`config.mk`:
```
export PLATFORM = ihp-sg13g2
export DESIGN_NAME = ni_flit_injector
export DESIGN_NICKNAME = d
export VERILOG_FILES = /design/src/rtl/ni_flit_injector.sv
export SDC_FILE = /design/constraint.sdc
export NUM_CORES = 1
export LEC_CHECK = 0
export ABC_AREA = 0
export ABC_CLOCK_PERIOD_IN_PS = 1900
export BUFFER_PORTS_ARGS = -buffer_cell sg13g2_buf_2
export CORE_ASPECT_RATIO = 0.75
export CORE_MARGIN = 20
export CORE_UTILIZATION = 45
export DETAILED_ROUTE_END_ITERATION = 8
export PLACE_DENSITY = 0.75
export SLEW_MARGIN = 20
export SYNTH_ARGS = -nofsm -noshare
export SYNTH_HDL_FRONTEND = slang
export SYNTH_SLANG_ARGS = --single-unit
```
`constraint.sdc`:
```
create_clock -name clk -period 1.9 [get_ports clk]
set_input_delay 0.095 -clock clk [delete_from_list [all_inputs] [get_ports clk]]
set_output_delay 0.095 -clock clk [all_outputs]
set_load 0.01 [all_outputs]
```
`src/rtl/ni_flit_injector.sv`:
```
// Network-interface transmit side: segments packet descriptors plus a payload stream into
// HEAD/BODY/TAIL/HEADTAIL flits and injects them on a round-robin chosen downstream VC.
module ni_flit_injector #(
  parameter int PKT_SIZE_W        = 4,
  parameter int VC_NUM            = 2,
  parameter int DEST_ADDR_SIZE_X  = 2,
  parameter int DEST_ADDR_SIZE_Y  = 2,
  parameter int HEAD_PAYLOAD_SIZE = 12,
  localparam int VC_SIZE          = (VC_NUM > 1) ? $clog2(VC_NUM) : 1,
  localparam int FLIT_DATA_SIZE   = DEST_ADDR_SIZE_X + DEST_ADDR_SIZE_Y + HEAD_PAYLOAD_SIZE,
  localparam int FLIT_W           = 2 + VC_SIZE + FLIT_DATA_SIZE
) (
  input  logic                         clk,
  input  logic                         rst,
  input  logic                         pkt_valid_i,
  output logic                         pkt_ready_o,
  input  logic [DEST_ADDR_SIZE_X-1:0]  pkt_x_dest_i,
  input  logic [DEST_ADDR_SIZE_Y-1:0]  pkt_y_dest_i,
  input  logic [HEAD_PAYLOAD_SIZE-1:0] pkt_head_pl_i,
  input  logic [PKT_SIZE_W-1:0]        pkt_size_i,
  input  logic                         pl_valid_i,
  output logic                         pl_ready_o,
  input  logic [FLIT_DATA_SIZE-1:0]    pl_data_i,
  input  logic [VC_NUM-1:0]            is_on_off_i,
  input  logic [VC_NUM-1:0]            is_allocatable_vc_i,
  output logic [FLIT_W-1:0]            data_o,
  output logic                         valid_flit_o,
  output logic                         busy_o
);

  // state  | meaning
  // IDLE   | waiting for a descriptor and an eligible VC; emits HEAD/HEADTAIL on accept
  // STREAM | emitting BODY/TAIL flits on cur_vc as payload words arrive

  // data_o layout: {label[1:0], vc_id, data}; data is {x, y, head_pl} for heads, bt_pl otherwise
  localparam logic [1:0] LBL_HEAD     = 2'b00;
  localparam logic [1:0] LBL_BODY     = 2'b01;
  localparam logic [1:0] LBL_TAIL     = 2'b10;
  localparam logic [1:0] LBL_HEADTAIL = 2'b11;

  typedef enum logic {IDLE, STREAM} state_t;

  state_t              state;
  logic [VC_SIZE-1:0]  last_vc;
  logic [VC_SIZE-1:0]  cur_vc;
  logic [PKT_SIZE_W-1:0] rem;

  logic [VC_NUM-1:0]   elig;
  logic [VC_SIZE-1:0]  sel_vc;
  logic [VC_SIZE:0]    cand;
  logic                single_flit;
  logic                last_word;

  assign elig        = is_allocatable_vc_i & is_on_off_i;
  assign single_flit = (pkt_size_i <= PKT_SIZE_W'(1));
  assign last_word   = (rem == PKT_SIZE_W'(1));

  assign pkt_ready_o = ~rst & (state == IDLE) & pkt_valid_i & (|elig);
  assign pl_ready_o  = ~rst & (state == STREAM) & pl_valid_i & is_on_off_i[cur_vc];
  assign busy_o      = (state != IDLE);

  // Scan from farthest to nearest so the first eligible VC after last_vc wins.
  always_comb begin
    sel_vc = '0;
    cand   = '0;
    for (int i = VC_NUM; i >= 1; i--) begin
      cand = {1'b0, last_vc} + (VC_SIZE+1)'(i);
      if (cand >= (VC_SIZE+1)'(VC_NUM))
        cand = cand - (VC_SIZE+1)'(VC_NUM);
      if (elig[cand[VC_SIZE-1:0]])
        sel_vc = cand[VC_SIZE-1:0];
    end
  end

  always_ff @(posedge clk or posedge rst) begin
    if (rst) begin
      state        <= IDLE;
      valid_flit_o <= 1'b0;
      data_o       <= '0;
      last_vc      <= '0;
      cur_vc       <= '0;
      rem          <= '0;
    end else begin
      valid_flit_o <= 1'b0;
      case (state)
        IDLE: begin
          if (pkt_ready_o) begin
            cur_vc       <= sel_vc;
            last_vc      <= sel_vc;
            valid_flit_o <= 1'b1;
            data_o       <= {(single_flit ? LBL_HEADTAIL : LBL_HEAD), sel_vc,
                             pkt_x_dest_i, pkt_y_dest_i, pkt_head_pl_i};
            if (single_flit) begin
              rem   <= '0;
              state <= IDLE;
            end else begin
              rem   <= pkt_size_i - PKT_SIZE_W'(1);
              state <= STREAM;
            end
          end
        end
        STREAM: begin
          // no consume leaves a bubble: data_o, rem and state hold
          if (pl_ready_o) begin
            valid_flit_o <= 1'b1;
            data_o       <= {(last_word ? LBL_TAIL : LBL_BODY), cur_vc, pl_data_i};
            rem          <= rem - PKT_SIZE_W'(1);
            if (last_word)
              state <= IDLE;
          end
        end
        default: state <= IDLE;
      endcase
    end
  end

endmodule

```
## Word-level counts from Yosys, hierarchy flattened

Index checks and enable logic that the tools add are counted.
Widths: inputs -> output; s select.

- Add/sub/neg operators: 6
- Magnitude comparators: 6
- Eq/ne operators: 3
- Mux-type cells: 27
- Bitwise operators: 9
- Reduce and logical (&&, ||, !) cells: 3

Operators with widths:

| cell | number |
|---|---|
| $mux 19 | 2 |
| $pmux 19 s2 | 1 |
| $mux 1 | 16 |
| $mux 4 | 3 |
| $pmux 4 s2 | 1 |
| $sub 4x1->4 const B | 2 |
| $and 1x1->1 | 6 |
| $lt 1x2->1 const B | 3 |
| $eq 4x1->1 const B | 1 |
| $ge 2x2->1 const B | 2 |
| $le 4x1->1 const B | 1 |
| $mux 2 | 2 |
| $ne 2x2->1 const B | 2 |
| $pmux 1 s2 | 2 |
| $reduce_and 2->1 | 2 |
| $add 1x1->2 const B | 1 |
| $add 1x2->2 const B | 1 |
| $and 2x2->2 | 1 |
| $not 1->1 | 2 |
| $reduce_or 2->1 | 1 |
| $sub 1x1->1 const B | 2 |

- Flip-flop bits (word level): 26
- Input bits: 44
- Output and inout bits: 23
- Word-level logic and storage cells: 59

## Logic depth before layout (Yosys ltp)

Gate-level depths: netlist of the first run.

- Word-level depth: 9
- Mapped depth: 8
- Mapped depth without buffers: 6

## Worst setup path after synthesis of the first run

Ideal clock, no wire load.

- Path kind: input -> register
- Start: input rst
- End: register data_o[0]
- Setup time: 0.122 ns
- Arrival time: 1.247 ns
- Data required time: 1.778 ns
- Setup slack: 0.531 ns
- Stages: 8
- Buffers on the path: 2
- Path through: inv_1 > nand4_1 > buf_8 > inv_8 > nor2_2 > inv_8 > buf_16 > mux2_1

- Word-level cells in the longest chain between the ends: 6
- Elaborated cells on any way between the ends: 10
- Classes of those cells: eq/ne (2); bitwise (7); reduce/logical (1)

Ends and longest elaborated chain:

| what | line | RTL |
|---|---|---|
| start, declared | 14 | `input logic rst,` |
| $not 1->1 | 59 | `assign pl_ready_o = ~rst & (state == STREAM) & pl_valid_i & is_on_off_i[cur_vc];` |
| $and 1x1->1 (3 in series) | 59 |  |
| via pl_ready_o | 22 | `output logic pl_ready_o,` |
| $ne 2x2->1 (no source line) | -- |  |
| $reduce_and 2->1 (no source line) | -- |  |
| end signal, assigned | 91 | `data_o <= {(single_flit ? LBL_HEADTAIL : LBL_HEAD), sel_vc,` |
| end signal, assigned | 106 | `data_o <= {(last_word ? LBL_TAIL : LBL_BODY), cur_vc, pl_data_i};` |
| end, declared | 26 | `output logic [FLIT_W-1:0] data_o,` |

The timed path passes the listed nets, and every way through them passes these cells.
A chain may end at the register's enable or synchronous reset.

## Worst setup path after layout of the first run

- Start: register state, in the netlist busy_o
- End: register data_o[5]

- Word-level cells in the longest chain between the ends: 6
- Elaborated cells on any way between the ends: 11
- Classes of those cells: eq/ne (2); mux (1); bitwise (7); reduce/logical (1)

Ends and longest elaborated chain:

| what | line | RTL |
|---|---|---|
| start, declared | 43 | `state_t state;` |
| start signal, assigned | 77 | `state <= IDLE;` |
| start signal, assigned | 95 | `state <= IDLE;` |
| start signal, assigned | 98 | `state <= STREAM;` |
| $not 1->1 (no source line) | -- |  |
| $and 1x1->1 (3 in series) | 58 | `assign pkt_ready_o = ~rst & (state == IDLE) & pkt_valid_i & (\|elig);` |
| $ne 2x2->1 (no source line) | -- |  |
| $reduce_and 2->1 (no source line) | -- |  |

Several ways; a longest one is shown, not always the timed one.

==> impl_metrics.ini, run 1 <==
[drt]
post_drt_via_cell_ratio = 6.15
wl_metal2_mm = 3.06
drt-pass1-iter-count = 4
drt_iter0_markers = 60
routed.top_layer = Metal4
route.metal3.wl_mm = 2.58
antenna_left = 0
routed_wl_mm = 5.84
vias = 1248
avgRoutedWirePerCell_um = 28.8
drcViolationCount = 0
dr_wl_metal4_um = 199

[timing]
hold_viol_final = 0
fin_crit_ns = 1.58
relSlewSlack_pct = 86.4
final_max_slew_viol_count = 0
skew_ns = 0.00325
drv_fanout = 0
setup_viol = 0
fmax_mhz = 634
max_slew.worst_pin.slew_ns = 0.340
fin_tns_setup_ns = 0
fin_crit_sh_pct = 83.0
rsz0062_at_grt = no

[logic_synthesis]
ys_warn_count = 1
synth_area_um2 = 2590
syn-instance-count = 126
synth_cell_type_count = 23
ys_ff_latch = 26
ys_seq_area_share_pct = 49.2
syn_avg_cell_area_um2 = 20.5
syn-num-nets = 170
synthFlopType = dfrbpq_1

[placed_design]
dp.cells = 196
place_hpwl_mm = 4.87
gp_congestion = 0.504
dpl-instance-area_um2 = 3140
portBuffers = 66

[critical_path]
worstPathCellList = nor2_1 -> nand3b_1 -> inv_2 -> nor2_2 -> inv_8 -> buf_1 -> mux2_2
slowest_delay_ns = 0.34
path_delay_family = simple AND/OR/NAND/NOR gates
reg2reg_depth = 7
reg2reg_slack_ns = 0.32
crit_fanout = 8
crit_path_top_delay_cell = nand3b_1
critPathLaunchType = register
worstPathArrival_ns = 1.66
timing.rr.start = busy_o$_DFF_PP0_
rr_endpoint = data_o[5]$_DFFE_PP0P_
cp.depth = 7
path_buf_inv = 3
endpoint_kind = register
cp.required_ns = 1.98
crit_type = register to register

[layout]
multiInputGateArea_um2 = 1130
final_cell_area_um2 = 3230
final_layout_size_suffix_gt1_share_pct = 41.4
regArea_um2 = 1270
fillers = 269
fin_util_pct = 61.1
finalNonFillerCells = 203
finalNetCount = 247
num_antenna_cells = 0
area_growth_pct = 24.7

[global_route]
grt_pass1_vias = 1325
grt_antenna_before_repair = 0
grt_first_pass_wirelength_mm = 8.78
grt_overflow = 0
grt.total_usage_pct = 6.07
grt_max_degree = 9

[power_and_ir_drop]
peakVddDrop_mv = 3.04
power.density_nw_per_um2 = 647
power.leakage_nw = 152

[clock_network]
clock_path_buffers = 2
cts.sinks = 26
cts_root_buf = buf_4
holdBufCountCts = 0
cts_tree = done
cts_buffers = 5
h-tree-depth = 2
postCtsSetupBuffers = 0
clk_latency_ns = 0.20
clk_pin_slew_worst_paths_ns = 0.05
cts_resized = 0

[die]
n_tap_cell = 0
die_area_um2 = 13500
row_count = 16
ios = 67
die_h_um = 106
fp.dieW_um = 128
start_util_pct = 49.0
core_um2 = 5280

[hold_path]
min_path_type = input port to register
worstHoldPathCells = 3
whs_endpoint = cur_vc$_DFFE_PP0P_
min_from = pkt_valid_i

[run_status]
outcome = finished, final reports clean

[run]
cap_violations = 0
[synthesized netlist by cell type (2+ instances only)]
| library cell | number | area share, % |
|---|---|---|
| mux2_1 | 24 | 17 |
| a22oi_1 | 6 | 2.5 |
| mux2_2 | 9 | 6.9 |
| o21ai_1 | 14 | 4.9 |
| inv_1 | 5 | 1.1 |
| a21o_1 | 4 | 2.0 |
| inv_8 | 2 | 1.4 |
| buf_8 | 2 | 1.8 |
| nor2_1 | 4 | 1.1 |
| nor3_1 | 4 | 1.4 |
| nand2_1 | 5 | 1.4 |
| nand3_1 | 6 | 2.1 |
| buf_1 | 2 | 0.56 |
| nand4_1 | 5 | 2.1 |
| dfrbpq_1 | 26 | 49 |
[how the worst max path moves through the flow]
stage	start	endpoint	slack, ns
6_report	busy_o$_DFF_PP0_	data_o[5]$_DFFE_PP0P_	0.32
5_1_grt	busy_o$_DFF_PP0_	data_o[1]$_DFFE_PP0P_	0.21
4_1_cts	busy_o$_DFF_PP0_	data_o[3]$_DFFE_PP0P_	0.34
3_5_place_dp	busy_o$_DFF_PP0_	data_o[4]$_DFFE_PP0P_	0.36
3_3_place_gp	busy_o$_DFF_PP0_	data_o[8]$_DFFE_PP0P_	0.50
2_1_floorplan	rst	data_o[0]$_DFFE_PP0P_	0.53
[placed cells by master, fill, tap and decap left out, types with 2 or more instances in the layout]
cell type | Yosys | layout
a22oi_1 | 6 | 6
buf_4 | 0 | 5
a21o_1 | 4 | 4
o21ai_1 | 14 | 14
nand2_1 | 5 | 5
buf_2 | 1 | 66
inv_8 | 2 | 2
mux2_2 | 9 | 9
nand4_1 | 5 | 5
inv_1 | 5 | 7
dfrbpq_1 | 26 | 26
mux2_1 | 24 | 24
buf_1 | 2 | 10
nand3_1 | 6 | 6
nor3_1 | 4 | 4
nor2_1 | 4 | 4
[per-stage QoR]
step	hold WS, ns	total power [W]	setup WS (ns)
2_1_floorplan	0.205	0.00161	0.531
3_3_place_gp	0.309	0.00187	0.497
3_5_place_dp	0.287	0.00188	0.357
4_1_cts	0.0995	0.00210	0.342
5_1_grt	0.105	0.00219	0.209
6_report	0.104	0.00209	0.322
[sequential cells by signal, summed over array words and instances, names as in the netlist]
register and count:
busy_o 1, valid_flit_o 1, cur_vc 1, data_o 19, rem 4
[per-layer routing]
metal	global-route usage [%]	vias up
Metal1	-	633
Metal2	15.7	589
Metal3	9.27	26
Metal4	0.178	0
Metal5	0	-
[power breakdown]
part,switching [W],internal [W]
clock,0.000113,0.000100
combinational,0.000303,0.000387
sequential,0.000105,0.00108
total,0.000521,0.00157
[area by class of cell]
class                   count  area share (%)
flip-flops and latches     26            39.5
multi-input cells          86            35.0
repair buffers             76            20.8
clock buffers               5            2.25
inverters                   8            2.19
clock inverters             2           0.337
[cells by family after synthesis]
| logic type | after synthesis | synth area share, % |
|---|---|---|
| AO/OA/AOI/OAI | 25 | 9.73 |
| XOR/XNOR | 1 | 0.561 |
| buffers and inverters | 14 | 7.22 |
| flip-flops | 26 | 49.2 |
| multiplexers | 33 | 23.8 |
| AND/OR/NAND/NOR | 27 | 9.53 |
[worst register-to-register path, delay by kind of cell, from the launching register on]
kind,cells,stage delay (ns)
AND/OR/NAND/NOR,3,0.60
buffers and inverters,3,0.39
flip-flops,1,0.25
multiplexers,1,0.23
No activity file was read; power rests on OpenSTA's default activity.
==> inputs of run 2 (changes only) <==
Settings changed: ABC_CLOCK_PERIOD_IN_PS 1900 to 1600.
Clock period 1.9 ns to 1.6 ns, I/O delays scaled along.
==> run 2 against run 1 <==
Total power up 19%. Largest power group unchanged. Largest cell class unchanged. Critical path type unchanged. Die area stayed put. Critical path depth unchanged. Sequential share of layout area down 0.18 points.
==> impl_metrics.ini, run 2 (synthesis gave the netlist of run 1 again) <==
[drt]
drcViolationCount = 0
drt_iter0_markers = 116
drt-pass1-iter-count = 4
avgRoutedWirePerCell_um = 28.4
post_drt_via_cell_ratio = 6.04
vias = 1239
routed_wl_mm = 5.83
antenna_left = 0

[power_and_ir_drop]
combPwrFrac_pct = 33.3
pwr-share-seq_pct = 56.4
power.leakage_nw = 151
power.density_nw_per_um2 = 765
switching_share_pct = 25.0
peakVddDrop_mv = 4.27
p_switching_w = 0.000620
total_power_w = 0.00248
pwr-share-clk_pct = 10.3
p_int_w = 0.00186

[critical_path]
path_delay_family = simple AND/OR/NAND/NOR gates
critPathLaunchType = register
crit_type = register to register
crit_fanout = 8
cp.required_ns = 1.68
worstPathArrival_ns = 1.46
worstPathCellList = mux2_1 -> nand4_1 -> inv_8 -> nor2_2 -> inv_8 -> buf_1 -> mux2_1
path_buf_inv = 3
crit_path_top_delay_cell = nand4_1
slowest_delay_ns = 0.29
endpoint_kind = register

[layout]
largest_register = data_o
num_antenna_cells = 0
reg_top3 = data_o: 19 flops, rem: 4 flops
final_layout_size_suffix_gt1_share_pct = 41.0
largest_reg_flops = 19
area_growth_pct = 25.2
mostFrequentLayoutCell = buf_2
finalNetCount = 249
mostFrequentLayoutCells = buf_2 (66), dfrbpq_1 (26), mux2_1 (24), o21ai_1 (14), buf_1 (12)

[placed_design]
place_hpwl_mm = 4.93
gp_congestion = 0.506
portBuffers = 66

[die]
fp.dieW_um = 128
row_count = 16
n_tap_cell = 0
ios = 67
die_area_um2 = 13500
core_um2 = 5280
start_util_pct = 49.0
die_h_um = 106

[timing]
final_max_slew_viol_count = 0
fmax_mhz = 723
fin_crit_ns = 1.38
hold_viol_final = 0
fin_tns_setup_ns = 0
drv_fanout = 0
max_slew.worst_pin.slew_ns = 0.372
setup_viol = 0
whs_ns = 0.0867
skew_ns = 0.00762
fin_crit_sh_pct = 86.4
rsz0062_at_grt = no
relSlewSlack_pct = 85.2

[clock_network]
h-tree-depth = 2
cts_root_buf = buf_4
clk_pin_slew_worst_paths_ns = 0.05
holdBufCountCts = 0
postCtsSetupBuffers = 0
cts_buffers = 5
clk_latency_ns = 0.20
clock_path_buffers = 2
cts_resized = 0
cts_tree = done
cts.sinks = 26

[run]
cap_violations = 0

[global_route]
grt_pass1_vias = 1308
grt_antenna_before_repair = 0
grt_max_degree = 9
grt.total_usage_pct = 6.03
grt_overflow = 0
grt_first_pass_wirelength_mm = 8.97

[hold_path]
min_path_type = input port to register

[run_status]
outcome = finished, final reports clean
[run 2: metrics by stage]
stage                     instance area, um^2  worst slack, ns  cells  utilization (%)
after global routing                     3240            0.146    205             61.4
after CTS                                3240            0.225    205             61.4
after floorplan                          2590            0.246    126                -
after detailed placement                 3160            0.232    198             59.8
after global placement                   3160            0.287    198             59.8
final                                    3240            0.217    205             61.4
[run 2: worst paths after layout]
kind / to / slack [ns] / from / depth (start not counted)
max reg2reg: data_o[13]$_DFFE_PP0P_ / 0.22 / cur_vc$_DFFE_PP0P_ / 7
min reg2reg: data_o[17]$_DFFE_PP0P_ / 0.31 / data_o[17]$_DFFE_PP0P_ / 2
min: cur_vc$_DFFE_PP0P_ / 0.09 / pkt_valid_i / 3
max: data_o[13]$_DFFE_PP0P_ / 0.22 / cur_vc$_DFFE_PP0P_ / 7
max in group asynchronous: data_o[12]$_DFFE_PP0P_ / 0.77 / rst / 5
min in group asynchronous: rem[0]$_DFFE_PP0P_ / 0.18 / rst / 2
[run 2: tightest hold or removal path, delay by kind of cell]
family / cells / cell delay [ns]
AO/OA/AOI/OAI: 1 / 0.05
AND/OR/NAND/NOR: 1 / 0.05
buffers and inverters: 1 / 0.07
[run 2: layout make-up]
type	instances	area, um^2
fillers	268	2040
repair buffers	78	686
inverters	8	70.8
clock inverters	2	10.9
clock buffers	5	72.6
multi-input cells	86	1130
flip-flops and latches	26	1270
[run 2: layer usage]
metal | vias to the layer above | routed length [um] | track usage, %
Metal5 | - | 0 | 0
Metal4 | 2 | 218 | 0
Metal3 | 38 | 2600 | 9.35
Metal2 | 559 | 3010 | 15.6
Metal1 | 640 | - | -
[run 2: power by group through the flow]
| stage | Clock (W) | Sequential [W] | Combinational (W) |
|---|---|---|---|
| detailed placement | 0 | 0.00141 | 0.000831 |
| CTS | 0.000255 | 0.00140 | 0.000844 |
| global route | 0.000277 | 0.00142 | 0.000902 |
| finish | 0.000255 | 0.00140 | 0.000827 |
| global placement | 0 | 0.00141 | 0.000809 |
| floorplan | 0 | 0.00143 | 0.000481 |
==> inputs of run 3 (changes only) <==
Settings changed: CORE_ASPECT_RATIO 0.75 to unset.
==> run 3 against run 2 <==
Maximum frequency hardly changed. Sequential share of layout area is 0.088 points higher. Clock power hardly changed. Cell count down 0.49%. Routed wire length shrank 3.4%. Worst setup slack got worse by 0.0013 ns. Clock skew about the same. Combinational power down 1%. Critical path depth unchanged. Via count is 0.89% higher. Register-to-register slack is essentially flat.
==> impl_metrics.ini, run 3 (synthesis gave the netlist of run 1 again) <==
[clock_network]
clock_path_buffers = 2
cts.sinks = 26
cts_buffers = 5
cts_tree = done
cts_root_buf = buf_4
clk_pin_slew_worst_paths_ns = 0.05
h-tree-depth = 2
clk_latency_ns = 0.19
holdBufCountCts = 0
cts_resized = 0
postCtsSetupBuffers = 0

[critical_path]
critPathLaunchType = register
crit_path_top_delay_cell = nand4_1
reg2reg_depth = 7
cp.required_ns = 1.67
crit_type = register to register
endpoint_kind = register
rr_endpoint = data_o[2]$_DFFE_PP0P_
reg2reg_slack_ns = 0.22
worstPathArrival_ns = 1.46
timing.rr.start = cur_vc$_DFFE_PP0P_
slowest_delay_ns = 0.28
worstPathCellList = mux2_1 -> nand4_1 -> inv_8 -> nor2_2 -> inv_8 -> buf_1 -> mux2_2
cp_common_cell = inv_8
crit_fanout = 8

[timing]
setup_viol = 0
fin_tns_setup_ns = 0
skew_ns = 0.00807
final_max_slew_viol_count = 0
drv_fanout = 0
fin_crit_ns = 1.38
hold_viol_final = 0
rsz0062_at_grt = no
fin_crit_sh_pct = 86.5
fmax_mhz = 722
relSlewSlack_pct = 86.9
max_slew.worst_pin.slew_ns = 0.329
fin_ws_ns = 0.216

[die]
n_tap_cell = 0
ios = 67
die_area_um2 = 13400
row_count = 19
start_util_pct = 47.8
fp.dieW_um = 116
core_um2 = 5410
die_h_um = 116

[drt]
avgRoutedWirePerCell_um = 27.6
drt-pass1-iter-count = 4
post_drt_via_cell_ratio = 6.13
routed_wl_mm = 5.63
drt_iter0_markers = 46
antenna_left = 0
drcViolationCount = 0
vias = 1250

[layout]
area_growth_pct = 24.9
fillers = 280
num_antenna_cells = 0
finalNonFillerCells = 204
final_layout_size_suffix_gt1_share_pct = 41.2
regArea_um2 = 1270
multiInputGateArea_um2 = 1130
reg_top3 = data_o: 19 flops, rem: 4 flops
largest_register = data_o
fin_util_pct = 59.8
largest_reg_flops = 19
finalNetCount = 248
mostFrequentLayoutCell = buf_2
mostFrequentLayoutCells = buf_2 (66), dfrbpq_1 (26), mux2_1 (24), o21ai_1 (14), buf_1 (11)

[placed_design]
gp_congestion = 0.584
portBuffers = 66
dp.cells = 197
pre_cts_ws_ns = 0.222
place_hpwl_mm = 4.81

[power_and_ir_drop]
power.leakage_nw = 159
peakVddDrop_mv = 4.82
power.density_nw_per_um2 = 764

[hold_path]
worstHoldPathCells = 3
min_from = pkt_valid_i
whs_endpoint = cur_vc$_DFFE_PP0P_
min_path_type = input port to register

[global_route]
grt_first_pass_wirelength_mm = 8.67
grt_antenna_before_repair = 0
grt_pass1_vias = 1300
grt_max_degree = 9
grt.total_usage_pct = 5.83
grt_overflow = 0

[run]
cap_violations = 0

[run_status]
outcome = finished, final reports clean
[run 3: area by class of cell]
class                           instances  area share (%)
Clock buffer                            5            2.24
Clock inverter                          2           0.337
Inverter                                8            2.19
Multi-Input combinational cell         86            34.9
Sequential cell                        26            39.4
Timing Repair Buffer                   77            21.0
[run 3: critical path, delay by kind of cell, from the launching register on]
family                 cells  cell delay [ns]
multiplexers               2             0.37
AND/OR/NAND/NOR            2             0.37
buffers and inverters      3             0.30
flip-flops                 1             0.22
[run 3: how the worst max path moves through the flow]
stage | start | to | slack [ns] | depth (start not counted)
floorplan | rst | data_o[0]$_DFFE_PP0P_ | 0.25 | 8
global placement | cur_vc$_DFFE_PP0P_ | data_o[15]$_DFFE_PP0P_ | 0.28 | 7
detailed placement | cur_vc$_DFFE_PP0P_ | data_o[8]$_DFFE_PP0P_ | 0.22 | 7
CTS | cur_vc$_DFFE_PP0P_ | data_o[8]$_DFFE_PP0P_ | 0.21 | 7
global route | cur_vc$_DFFE_PP0P_ | data_o[14]$_DFFE_PP0P_ | 0.15 | 7
finish | cur_vc$_DFFE_PP0P_ | data_o[2]$_DFFE_PP0P_ | 0.22 | 7
[run 3: power by group]
part	internal, W	switching (W)
Sequential	0.00128	0.000122
Combinational	0.000459	0.000357
Clock	0.000119	0.000133
Total	0.00186	0.000612
[run 3: through the flow]
stage / hold WS [ns] / area, um^2 / total power [W]
2_1_floorplan: 0.190 / 2590 / 0.00191
3_3_place_gp: 0.285 / 3150 / 0.00221
3_5_place_dp: 0.291 / 3150 / 0.00224
4_1_cts: 0.0904 / 3240 / 0.00249
5_1_grt: 0.105 / 3240 / 0.00259
6_report: 0.0890 / 3240 / 0.00247
[run 3: routing by layer]
metal / part of all wire [%] / vias up / wire length [um] / track usage, %
Metal3: 43 / 29 / 2440 / 8.92
Metal4: 2.1 / 0 / 121 / 0
Metal5: 0 / - / 0 / 0
Metal2: 54 / 581 / 3070 / 15.2
Metal1: - / 640 / - / -
